$ cat src/rtl/logic16_arbiter_if.sv
// Request/response bundle between two requesters and the shared 16-bit logic-unit arbiter.
// master = requester side, slave = arbiter side; rsp data is zero unless rsp valid is high.
interface logic16_arbiter_if #(
  parameter int WIDTH = 16
);
  logic             req0_valid;
  logic             req0_ready;
  logic [WIDTH-1:0] req0_a;
  logic [WIDTH-1:0] req0_b;
  logic [1:0]       req0_op;
  logic             rsp0_valid;
  logic [WIDTH-1:0] rsp0_data;
  logic             rsp0_ready;

  logic             req1_valid;
  logic             req1_ready;
  logic [WIDTH-1:0] req1_a;
  logic [WIDTH-1:0] req1_b;
  logic [1:0]       req1_op;
  logic             rsp1_valid;
  logic [WIDTH-1:0] rsp1_data;
  logic             rsp1_ready;

  modport master (
    output req0_valid, req0_a, req0_b, req0_op, rsp0_ready,
    output req1_valid, req1_a, req1_b, req1_op, rsp1_ready,
    input  req0_ready, rsp0_valid, rsp0_data,
    input  req1_ready, rsp1_valid, rsp1_data
  );

  modport slave (
    input  req0_valid, req0_a, req0_b, req0_op, rsp0_ready,
    input  req1_valid, req1_a, req1_b, req1_op, rsp1_ready,
    output req0_ready, rsp0_valid, rsp0_data,
    output req1_ready, rsp1_valid, rsp1_data
  );
endinterface

$ cat src/rtl/logic16_arbiter.sv
// Round-robin share of one AND/OR/XOR/NOT unit; accept at T, response from T+2, one op per 3 cycles.
// Response is held until the owner's rsp_ready; no request is accepted outside IDLE.
module logic16_arbiter #(
  parameter int WIDTH = 16
) (
  input  logic                 clk,
  input  logic                 reset,
  logic16_arbiter_if.slave     bus,
  output logic                 busy
);

  typedef enum logic [1:0] {IDLE, EXEC, RESP} state_t;

  typedef struct packed {
    logic [WIDTH-1:0] a;
    logic [WIDTH-1:0] b;
    logic [1:0]       op;
  } op_t;

  state_t           state;
  op_t              lat;
  logic             owner;
  logic             last_grant;
  logic [WIDTH-1:0] result;
  logic             rsp0_vld_q;
  logic             rsp1_vld_q;
  logic             gnt0;
  logic             gnt1;

  function automatic logic [WIDTH-1:0] logic_unit(input op_t x);
    logic [WIDTH-1:0] r;
    case (x.op)
      2'b00:   r = x.a & x.b;
      2'b01:   r = x.a | x.b;
      2'b10:   r = x.a ^ x.b;
      default: r = ~x.a;
    endcase
    return r;
  endfunction

  // Grant depends only on request valids and the fairness pointer, never on rsp_ready.
  always_comb begin
    gnt0 = 1'b0;
    gnt1 = 1'b0;
    if (state == IDLE) begin
      if (bus.req0_valid && (!bus.req1_valid || last_grant)) gnt0 = 1'b1;
      else if (bus.req1_valid)                                gnt1 = 1'b1;
    end
  end

  assign bus.req0_ready = gnt0;
  assign bus.req1_ready = gnt1;
  assign bus.rsp0_valid = rsp0_vld_q;
  assign bus.rsp1_valid = rsp1_vld_q;
  assign bus.rsp0_data  = rsp0_vld_q ? result : '0;
  assign bus.rsp1_data  = rsp1_vld_q ? result : '0;

  always_ff @(posedge clk) begin
    if (reset) begin
      state      <= IDLE;
      lat        <= '0;
      owner      <= 1'b0;
      last_grant <= 1'b1;
      result     <= '0;
      rsp0_vld_q <= 1'b0;
      rsp1_vld_q <= 1'b0;
      busy       <= 1'b0;
    end else begin
      case (state)
        IDLE: begin
          if (gnt0 || gnt1) begin
            lat        <= gnt1 ? op_t'{bus.req1_a, bus.req1_b, bus.req1_op}
                               : op_t'{bus.req0_a, bus.req0_b, bus.req0_op};
            owner      <= gnt1;
            last_grant <= gnt1;
            busy       <= 1'b1;
            state      <= EXEC;
          end
        end
        EXEC: begin
          result     <= logic_unit(lat);
          rsp0_vld_q <= !owner;
          rsp1_vld_q <= owner;
          state      <= RESP;
        end
        RESP: begin
          if (owner ? bus.rsp1_ready : bus.rsp0_ready) begin
            rsp0_vld_q <= 1'b0;
            rsp1_vld_q <= 1'b0;
            busy       <= 1'b0;
            state      <= IDLE;
          end
        end
        default: state <= IDLE;
      endcase
    end
  end

endmodule

$ cat src/flat_wrapper.sv
// flat-port wrapper written by rule: the top's interface ports become plain ports
module logic16_arbiter_flat 
#(
  parameter int WIDTH = 16
)
  (clk, reset, busy, bus_req0_valid, bus_req0_a, bus_req0_b, bus_req0_op, bus_rsp0_ready, bus_req1_valid, bus_req1_a, bus_req1_b, bus_req1_op, bus_rsp1_ready, bus_req0_ready, bus_rsp0_valid, bus_rsp0_data, bus_req1_ready, bus_rsp1_valid, bus_rsp1_data);
  logic16_arbiter_if #(.WIDTH(WIDTH)) bus_i ();
  input  logic clk;
  input  logic reset;
  output logic busy;
  input wire logic [$bits(bus_i.req0_valid)-1:0] bus_req0_valid;
  input wire logic [$bits(bus_i.req0_a)-1:0] bus_req0_a;
  input wire logic [$bits(bus_i.req0_b)-1:0] bus_req0_b;
  input wire logic [$bits(bus_i.req0_op)-1:0] bus_req0_op;
  input wire logic [$bits(bus_i.rsp0_ready)-1:0] bus_rsp0_ready;
  input wire logic [$bits(bus_i.req1_valid)-1:0] bus_req1_valid;
  input wire logic [$bits(bus_i.req1_a)-1:0] bus_req1_a;
  input wire logic [$bits(bus_i.req1_b)-1:0] bus_req1_b;
  input wire logic [$bits(bus_i.req1_op)-1:0] bus_req1_op;
  input wire logic [$bits(bus_i.rsp1_ready)-1:0] bus_rsp1_ready;
  output wire logic [$bits(bus_i.req0_ready)-1:0] bus_req0_ready;
  output wire logic [$bits(bus_i.rsp0_valid)-1:0] bus_rsp0_valid;
  output wire logic [$bits(bus_i.rsp0_data)-1:0] bus_rsp0_data;
  output wire logic [$bits(bus_i.req1_ready)-1:0] bus_req1_ready;
  output wire logic [$bits(bus_i.rsp1_valid)-1:0] bus_rsp1_valid;
  output wire logic [$bits(bus_i.rsp1_data)-1:0] bus_rsp1_data;
  assign bus_i.req0_valid = bus_req0_valid;
  assign bus_i.req0_a = bus_req0_a;
  assign bus_i.req0_b = bus_req0_b;
  assign bus_i.req0_op = bus_req0_op;
  assign bus_i.rsp0_ready = bus_rsp0_ready;
  assign bus_i.req1_valid = bus_req1_valid;
  assign bus_i.req1_a = bus_req1_a;
  assign bus_i.req1_b = bus_req1_b;
  assign bus_i.req1_op = bus_req1_op;
  assign bus_i.rsp1_ready = bus_rsp1_ready;
  assign bus_req0_ready = bus_i.req0_ready;
  assign bus_rsp0_valid = bus_i.rsp0_valid;
  assign bus_rsp0_data = bus_i.rsp0_data;
  assign bus_req1_ready = bus_i.req1_ready;
  assign bus_rsp1_valid = bus_i.rsp1_valid;
  assign bus_rsp1_data = bus_i.rsp1_data;
  logic16_arbiter #(.WIDTH(WIDTH)) u_core (.clk(clk), .reset(reset), .bus(bus_i), .busy(busy));
endmodule
$ cat config.mk
export PLATFORM = ihp-sg13g2
export DESIGN_NAME = logic16_arbiter_flat
export DESIGN_NICKNAME = d
export VERILOG_FILES = /design/src/rtl/logic16_arbiter_if.sv /design/src/rtl/logic16_arbiter.sv /design/src/flat_wrapper.sv
export SDC_FILE = /design/constraint.sdc
export NUM_CORES = 1
export LEC_CHECK = 0
export BUFFER_PORTS_ARGS = -buffer_cell sg13g2_buf_2
export CAP_MARGIN = 40
export CORE_MARGIN = 20
export CORE_UTILIZATION = 36
export DETAILED_ROUTE_END_ITERATION = 6
export HOLD_SLACK_MARGIN = 0.03
export SLEW_MARGIN = 20
export SYNTH_ARGS = -nofsm -noshare
export SYNTH_HDL_FRONTEND = slang
export SYNTH_SLANG_ARGS = --single-unit
$ cat constraint.sdc
create_clock -name clk -period 1.2 [get_ports clk]
set_clock_uncertainty 0.1 [all_clocks]
set_input_delay 0.24 -clock clk [delete_from_list [all_inputs] [get_ports clk]]
set_output_delay 0.24 -clock clk [all_outputs]
set_load 0.02 [all_outputs]
* Yosys cells after proc, flatten, opt, wreduce, memory -nomap -nowiden
Cells that the tools add are included.
** Word-level totals
- Flip-flop bits (word level) :: 57
- Bits of input ports :: 74
** Operators by class
- Eq/ne operators :: 6
- Mux-type cells :: 18
- Bitwise logic cells :: 4
- Reduce and logical (&&, ||, !) cells :: 13
** Operator list (count)
- $pmux 16 s3 :: 1
- $mux 34 :: 1
- $mux 16 :: 2
- $and 16x16->16 :: 1
- $not 16->16 :: 1
- $or 16x16->16 :: 1
- $xor 16x16->16 :: 1
- $mux 1 :: 8
- $pmux 1 s2 :: 3
- $pmux 2 s3 :: 1
- $reduce_and 2->1 :: 3
- $eq 2x1->1 const B :: 2
- $eq 2x2->1 const B :: 2
- $logic_not 2->1 :: 2
- $mux 2 :: 2
- $reduce_bool 2->1 :: 2
- $reduce_and 3->1 :: 1
- $logic_not 1->1 :: 2
- $logic_or 1x1->1 :: 2
- $ne 2x1->1 const B :: 1
- $ne 2x2->1 const B :: 1
- $logic_and 1x1->1 :: 1

* Depth between registers and ports, before layout
Gate-level depths: netlist (run 1).
- Word-level depth :: 8
- Depth in mapped cells :: 7
- Mapped depth without buffers :: 5

* Worst setup path after synthesis (run 1)
OpenSTA, ideal clock, no wires.
- Kind :: flip-flop to flip-flop
- From :: register u_core.state[1]
- To :: register u_core.lat[22] in the netlist's numbering
- Library setup time :: 0.138 ns
- Arrival :: 0.786 ns
- Data required time :: 0.962 ns
- Setup slack :: 0.176 ns
- Stages on the path, launching flop included :: 8
- Period minus slack after synthesis :: 1.024 ns
- Path through :: dfrbpq_1 > nor2_2 > nand3_1 > buf_4 > inv_8 > buf_8 > a21oi_1 > a221oi_1
** On the way
- Word-level cells in the longest chain between the ends :: 4
- Elaborated cells between the ends (all ways) :: 6
- Those cells by class :: mux: 3; reduce/logical: 3
** Ends and longest elaborated chain
- start: declaration :: line logic16_arbiter.sv:20 : state_t state;
- start signal: assignment :: line logic16_arbiter.sv:60 : state <= IDLE;
- start signal: assignment :: line logic16_arbiter.sv:77 : state <= EXEC;
- start signal: assignment :: line logic16_arbiter.sv:84 : state <= RESP;
- $logic_not 2->1 * :: line logic16_arbiter.sv:45 : if (state == IDLE) begin
- $mux 1 * :: line logic16_arbiter.sv:45
- named net bus_req1_ready :: line flat_wrapper.sv:24 : output wire logic [$bits(bus_i.req1_ready)-1:0] bus_req1_ready;
- $logic_or 1x1->1 :: line logic16_arbiter.sv:71 : if (gnt0 || gnt1) begin
- $reduce_and 2->1 (no line)
- end signal: assignment :: line logic16_arbiter.sv:72 : lat <= gnt1 ? op_t'{bus.req1_a, bus.req1_b, bus.req1_op}
- end: declaration :: line logic16_arbiter.sv:21 : op_t lat;
The timed path passes the listed nets; every way through them passes the cells marked *.
A chain may end at the register's enable or synchronous reset.

* Worst setup path in the final report (run 1)
- From :: register u_core.state[0]
- To :: output bus_req1_ready
** On the way
- Word-level cells in the longest chain between the ends :: 2
** Ends and longest elaborated chain (line)
- $logic_not 2->1 :: logic16_arbiter.sv:45
- $mux 1 :: logic16_arbiter.sv:45
- end: declaration :: flat_wrapper.sv:24
No other way between the ends.

==> results of run 1 <==
cell usage after synthesis:
cell type | count | area share [%]
a21o_1 | 33 | 6.7
a21oi_1 | 55 | 8.0
a221oi_1 | 34 | 7.9
and2_1 | 32 | 4.7
and3_1 | 16 | 3.3
buf_1 | 22 | 2.6
buf_16 | 1 | 0.73
buf_2 | 6 | 0.87
buf_4 | 3 | 0.70
buf_8 | 2 | 0.76
dfrbpq_1 | 57 | 45
inv_1 | 36 | 3.1
inv_8 | 1 | 0.29
mux2_1 | 1 | 0.29
nand2_1 | 39 | 4.5
nand2b_1 | 2 | 0.29
nand2b_2 | 1 | 0.23
nand3_1 | 2 | 0.29
nand3b_1 | 1 | 0.20
nor2_1 | 19 | 2.2
nor2_2 | 1 | 0.17
nor2b_1 | 1 | 0.15
nor2b_2 | 1 | 0.20
nor4_1 | 17 | 3.0
o21ai_1 | 2 | 0.29
or2_1 | 25 | 3.6
tiehi | 1 | 0.12
where the power goes:
part / total [mW] / internal, mW / switching [mW]
clock: 1.58 / 1.02 / 0.566
combinational: 1.42 / 0.721 / 0.704
sequential: 3.05 / 2.90 / 0.151
total: 6.06 / 4.64 / 1.42
cells by family (layout without fill, tap and decap cells):
| family | count (synthesis) | in the layout | share of synthesized area [%] |
|---|---|---|---|
| AOI/OAI and AO/OA | 124 | 124 | 22.9 |
| buffers and inverters | 71 | 305 | 9.05 |
| DFF | 57 | 57 | 44.8 |
| muxes | 1 | 1 | 0.291 |
| other | 1 | 57 | 0.116 |
| and+or+nand+nor | 157 | 157 | 22.8 |
layout by cell type (no fill, tap or decap), types with 34 or more instances in the layout:
master and instances:
a21oi_1 54, tiehi 57, a221oi_1 34, inv_1 43, buf_1 47, nand2_1 38, dlygate4sd3_1 54, dfrbpq_1 53
buf_8 34, buf_2 120
worst max path at each step:
stage	from	to	slack [ns]	depth (start not counted)
after global routing	u_core.state[1]	u_core.lat[10]	-0.19	8
after global placement	bus_req0_valid	bus_req1_ready	0.02	7
after floorplan	u_core.state[1]	u_core.lat[22]	0.18	7
after detailed placement	bus_req0_valid	u_core.lat[32]	-0.02	8
after CTS	u_core.state[0]	bus_req1_ready	-0.13	6
final	u_core.state[0]	bus_req1_ready	-0.12	6
critical path, cell delays in order, from the launching register on:
cell and delay (ns):
dfrbpq_2 0.19, nor2_2 0.08, nand3_1 0.12, buf_8 0.12
inv_16 0.03, buf_16 0.06, buf_16 0.06
routing by layer:
metal	vias to the layer above	global-route usage, %	share of wire (%)
Metal5	-	0	0
Metal3	95	11.3	42
Metal4	0	0.423	3.0
Metal2	1728	18.9	55
Metal1	1999	-	-
flip-flops by register name, summed over array words and instances, names as in the netlist:
name / cells
u_core.busy: 1
u_core.bus.rsp1_valid: 1
u_core.owner: 1
u_core.lat: 34
u_core.result: 16
u_core.state: 2
u_core.bus.rsp0_valid: 1
u_core.last_grant: 1
repair_timing:
action	4_1_cts	5_1_grt
setup buffers	9	7
endpoints found under the setup margin	25	80
hold endpoints to repair	35	3
hold buffers	51	3
pin swaps	2	2
resized for setup	25	25
cell type report:
class | instances | area [um^2] | share of cell area (%)
multi-input cells | 282 | 3040 | 31.1
repair buffers | 244 | 2870 | 29.3
inverters | 37 | 230 | 2.35
clock inverters | 7 | 38.1 | 0.389
tie cells | 57 | 414 | 4.23
clock buffers | 17 | 392 | 4.00
flip-flops and latches | 57 | 2800 | 28.6
==> results.yml, run 1 <==
floorplan:
  initial_utilization_pct: 37.0
  die_h_um: 172
  die_area_um2: 29400
  taps: 0
  die_x_um: 172
  coreArea_um2: 16800
  placementRows: 34
  io_pins: 111
power_and_ir_drop:
  power_mw: 6.06
  cellPowerDensity_nw_per_um2: 619
  power_leakage_nw: 522
  ir_worst_vdd_mv: 13.0
sta:
  drv_slew: 0
  timing.final.crit_share_pct: 110
  fmax_mhz: 759
  finalSetupViolCount: 30
  drv_fanout: 1
  setup_ws_ns: -0.117
  rsz0062_at_grt: "true"
  worstMarginPinSlew_ns: 0.211
  hold_violations: 0
  hold_slack_ns: 0.0543
  fin_crit_ns: 1.32
  slew-limit-headroom_pct: 91.6
  tns_ns: -1.66
drt:
  vias: 3822
  drc: 0
  wl_metal2_um: 8960
  viasPerCell: 5.45
  wl_metal4_um: 482
  ant_nets: 0
  wl_per_cell_um: 23.2
  wirelength_um: 16300
  drtIter0Drc: 184
  metal3_length_um: 6820
  first_pass_iters: 4
hold_path:
  hp-class: "input pin to flop"
  min_to: "u_core.lat[26]"
  hp-start: "bus_req1_a[8]"
  min_path_cells: 3
synth:
  synth-seq-cells: 57
  synthCells: 411
  syn_area_per_cell_um2: 15.2
  seq_area_frac_synth_pct: 44.8
  yosysWarnings: 1
  ys_types: 27
  syn_area_um2: 6230
grt:
  grt_use_total_pct: 7.41
  grt_pass1_vias: 3883
  grt_max_degree: 17
  antenna_found_initial: 0
  grt_pass1_wl_um: 24500
  grt-ovfl-total: 0
final_layout:
  instances_no_fill: 701
  num_antenna_cells: 0
  area_growth_pct: 57.0
  final.fill_count: 889
  fin_area_um2: 9790
  post-route-util_pct: 58.1
  drive_above_1_share_pct: 26.5
  fin_nets: 770
worst_setup_path:
  worstPathArrival_ns: 0.98
  required_ns: 0.86
  start_kind: "flop"
  r2r-start: "u_core.state[0]"
  r2r_slack_ns: -0.11
  r2r_cells: 8
  end_kind: "primary output"
  cp_max_fo: 2
  rr_endpoint: "u_core.lat[10]"
  path_class: "flop to primary output"
placed_design:
  portBuffers: 110
  dp_cells: 607
  routabilityCongestion: 0.555
  post-dp-hpwl_um: 12200
  dpl_cell_area_um2: 7920
  pre_cts_ws_ns: -0.0215
clock_network:
  clk_path_buf_depth: 2
  insertion_delay_ns: 0.32
  ctsHtreeMaxLevel: 4
  cts_tree: "built"
  cts_root_buffer: "buf_4"
  clkSinkCount: 57
  cts_made_buffers: 17
  clk_pin_slew_ns: 0.03
run_status:
  status: "complete, but fails checks"
  violations: "fanout limit, setup timing"
job:
  cap_violations: 0
Note: power is estimated with default switching activity, not from simulation.
==> run 2, diff against run 1 <==
Settings changed: CORE_UTILIZATION 36 to 58, PLACE_DENSITY set to 0.88.
Clock period 1.2 ns to 1.6 ns, I/O delays scaled along.
==> results.yml, run 2 (synthesis results as in run 1) <==
run_status:
  status: "complete, but fails checks"
  violations: "fanout limit"
placed_design:
  routabilityCongestion: 0.579
  dp_cells: 595
  post-dp-hpwl_um: 11800
  pre_cts_ws_ns: 0.112
  portBuffers: 110
sta:
  setup_ws_ns: 0.0255
  fin_crit_ns: 1.57
  finalSetupViolCount: 0
  slew-limit-headroom_pct: 89.4
  hold_slack_ns: 0.0563
  hold_violations: 0
  drv_slew: 0
  worstMarginPinSlew_ns: 0.266
  drv_fanout: 1
  timing.final.crit_share_pct: 98.4
  fmax_mhz: 635
clock_network:
  clk_pin_slew_ns: 0.03
  cts_root_buffer: "buf_4"
  clk_path_buf_depth: 2
  clkSinkCount: 57
  ctsHtreeMaxLevel: 4
  cts_tree: "built"
  insertion_delay_ns: 0.33
  cts_made_buffers: 17
drt:
  vias: 3662
  first_pass_iters: 4
  wirelength_um: 15400
  wl_metal2_um: 7790
  ant_nets: 0
  drtIter0Drc: 285
  viasPerCell: 5.79
  metal3_length_um: 6740
  wl_per_cell_um: 24.3
  wl_metal4_um: 858
  drc: 0
final_layout:
  final.fill_count: 394
  post-route-util_pct: 81.3
  fin_nets: 702
  instances_no_fill: 633
  drive_above_1_share_pct: 22.0
  mostFrequentLayoutCells: "buf_2, buf_1, tiehi, dfrbpq_1, a21oi_1"
  final_common_cell: "buf_2"
  largest_register_ffs: 34
  reg.largest.list: "u_core.lat (34), u_core.result (16), u_core.state (2)"
  max_flop_register: "u_core.lat"
  area_growth_pct: 32.3
  num_antenna_cells: 0
worst_setup_path:
  crit_path_max_incr_delay_ns: 0.22
  start_kind: "flop"
  worstPathArrival_ns: 1.68
  slowest_stage: "dfrbpq_1"
  worst_path_dominant_cell_family: "buffers and inverters"
  critical_path.cell_chain: "nor2_2, buf_1, buf_1, buf_1, buf_1, buf_1, buf_1, buf_1, buf_1, buf_1, buf_1, buf_1, buf_1, nand3_1, nand3b_1"
  required_ns: 1.71
  path_class: "flop to flop"
  crit_buf_inv: 12
  crit_top_cell: "buf_1"
  cp_max_fo: 5
  end_kind: "flop"
power_and_ir_drop:
  ir_worst_vdd_mv: 5.96
  p_clk_share_pct: 27.4
  p_int_mw: 3.32
  swShare_pct: 23.7
  seqPwrFrac_pct: 52.7
  p_comb_share_pct: 19.9
  power_leakage_nw: 181
  cellPowerDensity_nw_per_um2: 527
  switching_power_mw: 1.03
floorplan:
  placementRows: 26
  die_x_um: 144
  die_h_um: 144
  io_pins: 111
  die_area_um2: 20600
  initial_utilization_pct: 61.5
  taps: 0
  coreArea_um2: 10100
grt:
  grt_pass1_vias: 3625
  grt_max_degree: 17
  grt_pass1_wl_um: 23000
  antenna_found_initial: 0
  grt_use_total_pct: 10.2
  grt-ovfl-total: 0
job:
  cap_violations: 0
hold_path:
  hp-class: "input pin to flop"
## run 2: metal layers
metal | track usage (%) | share of wire, %
Metal2 | 25.7 | 51
Metal3 | 15.8 | 44
Metal4 | 0.458 | 5.6
Metal5 | 0 | 0
## run 2: path summary, 6_finish.rpt
| path | start | slack, ns | cells after the start | endpoint |
|---|---|---|---|---|
| hold / removal | reset | 0.06 | 2 | u_core.state[1] |
| setup reg to reg | u_core.state[0] | 0.03 | 15 | u_core.last_grant |
| setup / recovery | u_core.state[0] | 0.03 | 15 | u_core.last_grant |
| hold reg to reg | u_core.busy | 0.19 | 2 | u_core.busy |
## run 2: power groups by stage
stage	clock, mW	sequential [mW]	combinational (mW)
after floorplan	0	2.26	0.583
after global placement	0	2.29	0.742
after detailed placement	0	2.31	0.783
after CTS	1.20	2.29	0.810
after global routing	1.26	2.31	0.958
final	1.19	2.29	0.865
## run 2: metrics by stage
stage               TNS (ns)  cell area [um^2]  total power, mW
floorplan                  0              6640             2.84
global placement           0              7690             3.03
detailed placement         0              7690             3.09
CTS                        0              8160             4.30
global route         -0.0861              8250             4.53
finish                     0              8250             4.35
## run 2: final cells by class
type                            count  area (um^2)  area share, %
Multi-Input combinational cell    282         2870           34.8
Sequential cell                    57         2790           33.9
Timing Repair Buffer              176         1520           18.5
Tie cell                           57          414           5.02
Clock buffer                       17          392           4.75
Inverter                           37          214           2.60
Clock inverter                      7         38.1          0.462
## run 2: repair_timing
item / 4_1_cts / 5_1_grt
gates resized for setup: 2 / 1
endpoints found under the setup margin: 1 / 1
pin swaps: 1 / 1
endpoints found under the hold margin: 0 / 0
hold buffers: 0 / 0
setup buffers: 2 / 12
## run 2: worst register-to-register path, stage by stage (launching register included)
cell,delay [ns]
dfrbpq_1,0.22
nor2_2,0.13
buf_1,0.10
buf_1,0.07
buf_1,0.07
buf_1,0.07
buf_1,0.07
buf_1,0.06
buf_1,0.06
buf_1,0.07
buf_1,0.06
buf_1,0.06
buf_1,0.06
buf_1,0.08
nand3_1,0.11
nand3b_1,0.07
==> run 3, diff against run 2 <==
Settings changed: ABC_AREA set to 1, CORE_UTILIZATION 58 to 60.
==> results.yml, run 3 <==
run_status:
  status: "complete, but fails checks"
  violations: "fanout limit"
hold_path:
  hp-class: "input pin to flop"
  min_to: "u_core.bus.rsp0_valid"
  hp-start: "reset"
  min_path_cells: 2
floorplan:
  initial_utilization_pct: 62.7
  placementRows: 29
  die_area_um2: 23700
  die_h_um: 154
  taps: 0
  die_x_um: 154
  io_pins: 111
  coreArea_um2: 12400
sta:
  fin_crit_ns: 1.48
  fmax_mhz: 675
  drv_fanout: 1
  rsz0062_at_grt: "false"
  tns_ns: 0
  setup_ws_ns: 0.118
  slew-limit-headroom_pct: 89.8
  hold_violations: 0
  worstMarginPinSlew_ns: 0.256
  finalSetupViolCount: 0
  hold_slack_ns: 0.0546
  timing.final.crit_share_pct: 92.7
  drv_slew: 0
synth:
  synthTopCellsByArea: "dfrbpq_1, nand2_1, nand3_1"
  synth_comb_area_leader: "simple AND/OR/NAND/NOR gates"
  synth_top_area_cell: "dfrbpq_1"
  synthFlopType: "dfrbpq_1"
  syn_area_per_cell_um2: 12.9
  synth-simple-area-share_pct: 40.3
  seq_area_frac_synth_pct: 35.9
  synthXorXnorAreaFrac_pct: 2.05
  synth-seq-cells: 57
  syn_area_um2: 7780
  synthCells: 603
  ys_types: 23
  synthMostInstantiatedCell: "nand2_1"
  synth_top_cell_area_share_pct: 35.9
  synth.mux.area_fraction_pct: 0
  synth-compound-area-share_pct: 7.11
  yosysWarnings: 1
  synthTopCellsByCount: "nand2_1, nand3_1, inv_1"
worst_setup_path:
  worst_path_dominant_cell_family: "simple AND/OR/NAND/NOR gates"
  worstPathArrival_ns: 1.06
  critical_path.cell_chain: "nor3_2, nand2_2, inv_1, buf_2"
  cp_max_fo: 5
  path_class: "flop to primary output"
  start_kind: "flop"
  required_ns: 1.18
  crit_path_max_incr_delay_ns: 0.25
  end_kind: "primary output"
  r2r-start: "u_core.state[0]"
  crit_buf_inv: 2
  r2r_slack_ns: 0.14
  slowest_stage: "dfrbpq_1"
  r2r_cells: 8
  rr_endpoint: "u_core.lat[32]"
drt:
  first_pass_iters: 4
  drtIter0Drc: 209
  ant_nets: 0
  drc: 0
  vias: 4237
  wirelength_um: 16600
  viasPerCell: 5.21
  wl_per_cell_um: 20.4
clock_network:
  cts_tree: "built"
  insertion_delay_ns: 0.33
  clkSinkCount: 57
  cts_made_buffers: 17
  cts_root_buffer: "buf_4"
  clk_pin_slew_ns: 0.03
  cts_setup_buffers: 0
  clk_path_buf_depth: 2
  holdBufCountCts: 0
  ctsHtreeMaxLevel: 4
  post_cts_resized: 0
grt:
  grt.metal3_usage_pct: 15.9
  grt_use_total_pct: 9.61
  antenna_found_initial: 0
  grt_use_metal4_pct: 0.0774
  grtUsagemetal2_pct: 23.3
  grt_pass1_vias: 4344
  grt_pass1_wl_um: 26300
  grt_max_degree: 17
  grt-ovfl-total: 0
  grt-busiest-layer: "Metal2"
final_layout:
  reg.largest.list: "u_core.lat (34), u_core.result (16), u_core.state (2)"
  area_growth_pct: 20.8
  fin_area_um2: 9400
  fin_nets: 883
  mostFrequentLayoutCells: "nand2_1, buf_2, nand3_1, inv_1, nand2_2"
  post-route-util_pct: 75.7
  max_flop_register: "u_core.lat"
  largest_register_ffs: 34
  instances_no_fill: 814
  final.fill_count: 567
  final_common_cell: "nand2_1"
  drive_above_1_share_pct: 28.1
  num_antenna_cells: 0
power_and_ir_drop:
  p_int_mw: 3.32
  power_leakage_nw: 252
  seqPwrFrac_pct: 51.3
  power_mw: 4.36
  swShare_pct: 23.8
  p_comb_share_pct: 21.5
  switching_power_mw: 1.04
  ir_worst_vdd_mv: 16.6
  p_clk_share_pct: 27.2
  cellPowerDensity_nw_per_um2: 463
placed_design:
  post-dp-hpwl_um: 13700
  dp_cells: 788
  dpl_cell_area_um2: 8950
  routabilityCongestion: 0.593
  pre_cts_ws_ns: 0.0305
  portBuffers: 110
job:
  cap_violations: 0
[run 3: cell type report]
type / count / area, um^2 / area share (%)
multi-input cells: 427 / 3850 / 41.0
flip-flops and latches: 57 / 2790 / 29.7
repair buffers: 172 / 1480 / 15.8
inverters: 77 / 432 / 4.59
tie cells: 57 / 414 / 4.40
clock buffers: 17 / 392 / 4.17
clock inverters: 7 / 38.1 / 0.405
[run 3: how the worst max path moves through the flow]
stage | slack (ns) | endpoint | cells after the start | from
3_3_place_gp | 0.21 | u_core.lat[27] | 10 | bus_req1_valid
3_5_place_dp | 0.03 | u_core.lat[32] | 10 | bus_req1_valid
4_1_cts | 0.07 | bus_req0_ready | 4 | u_core.state[0]
5_1_grt | 0.02 | bus_req1_ready | 4 | u_core.state[0]
2_1_floorplan | 0.33 | bus_req1_ready | 7 | bus_req1_valid
6_report | 0.12 | bus_req1_ready | 4 | u_core.state[0]
[run 3: per-layer routing]
| metal | up-vias | wire length [um] |
|---|---|---|
| Metal1 | 2266 | - |
| Metal2 | 1862 | 8200 |
| Metal3 | 109 | 7860 |
| Metal4 | 0 | 578 |
| Metal5 | - | 0 |
[run 3: power groups by stage]
stage	Clock [mW]	Combinational, mW	Sequential, mW
finish	1.19	0.936	2.24
global route	1.26	1.04	2.25
CTS	1.20	0.917	2.24
detailed placement	0	0.908	2.25
global placement	0	0.867	2.24
floorplan	0	0.779	2.22
[run 3: cells by family after synthesis]
group                     count (synthesis)
AOI/OAI and AO/OA                        61
xor gates and xnor gates                 11
buffers and inverters                   118
DFF                                      57
other                                     1
and+or+nand+nor                         355
[run 3: worst reg2reg max path, stage by stage (launching register included)]
cell	delay (ns)
dfrbpq_1	0.25
nor3_2	0.21
buf_1	0.19
buf_2	0.12
buf_1	0.15
nand3_1	0.14
nand2_2	0.07
nor2b_2	0.04
nor2_1	0.06
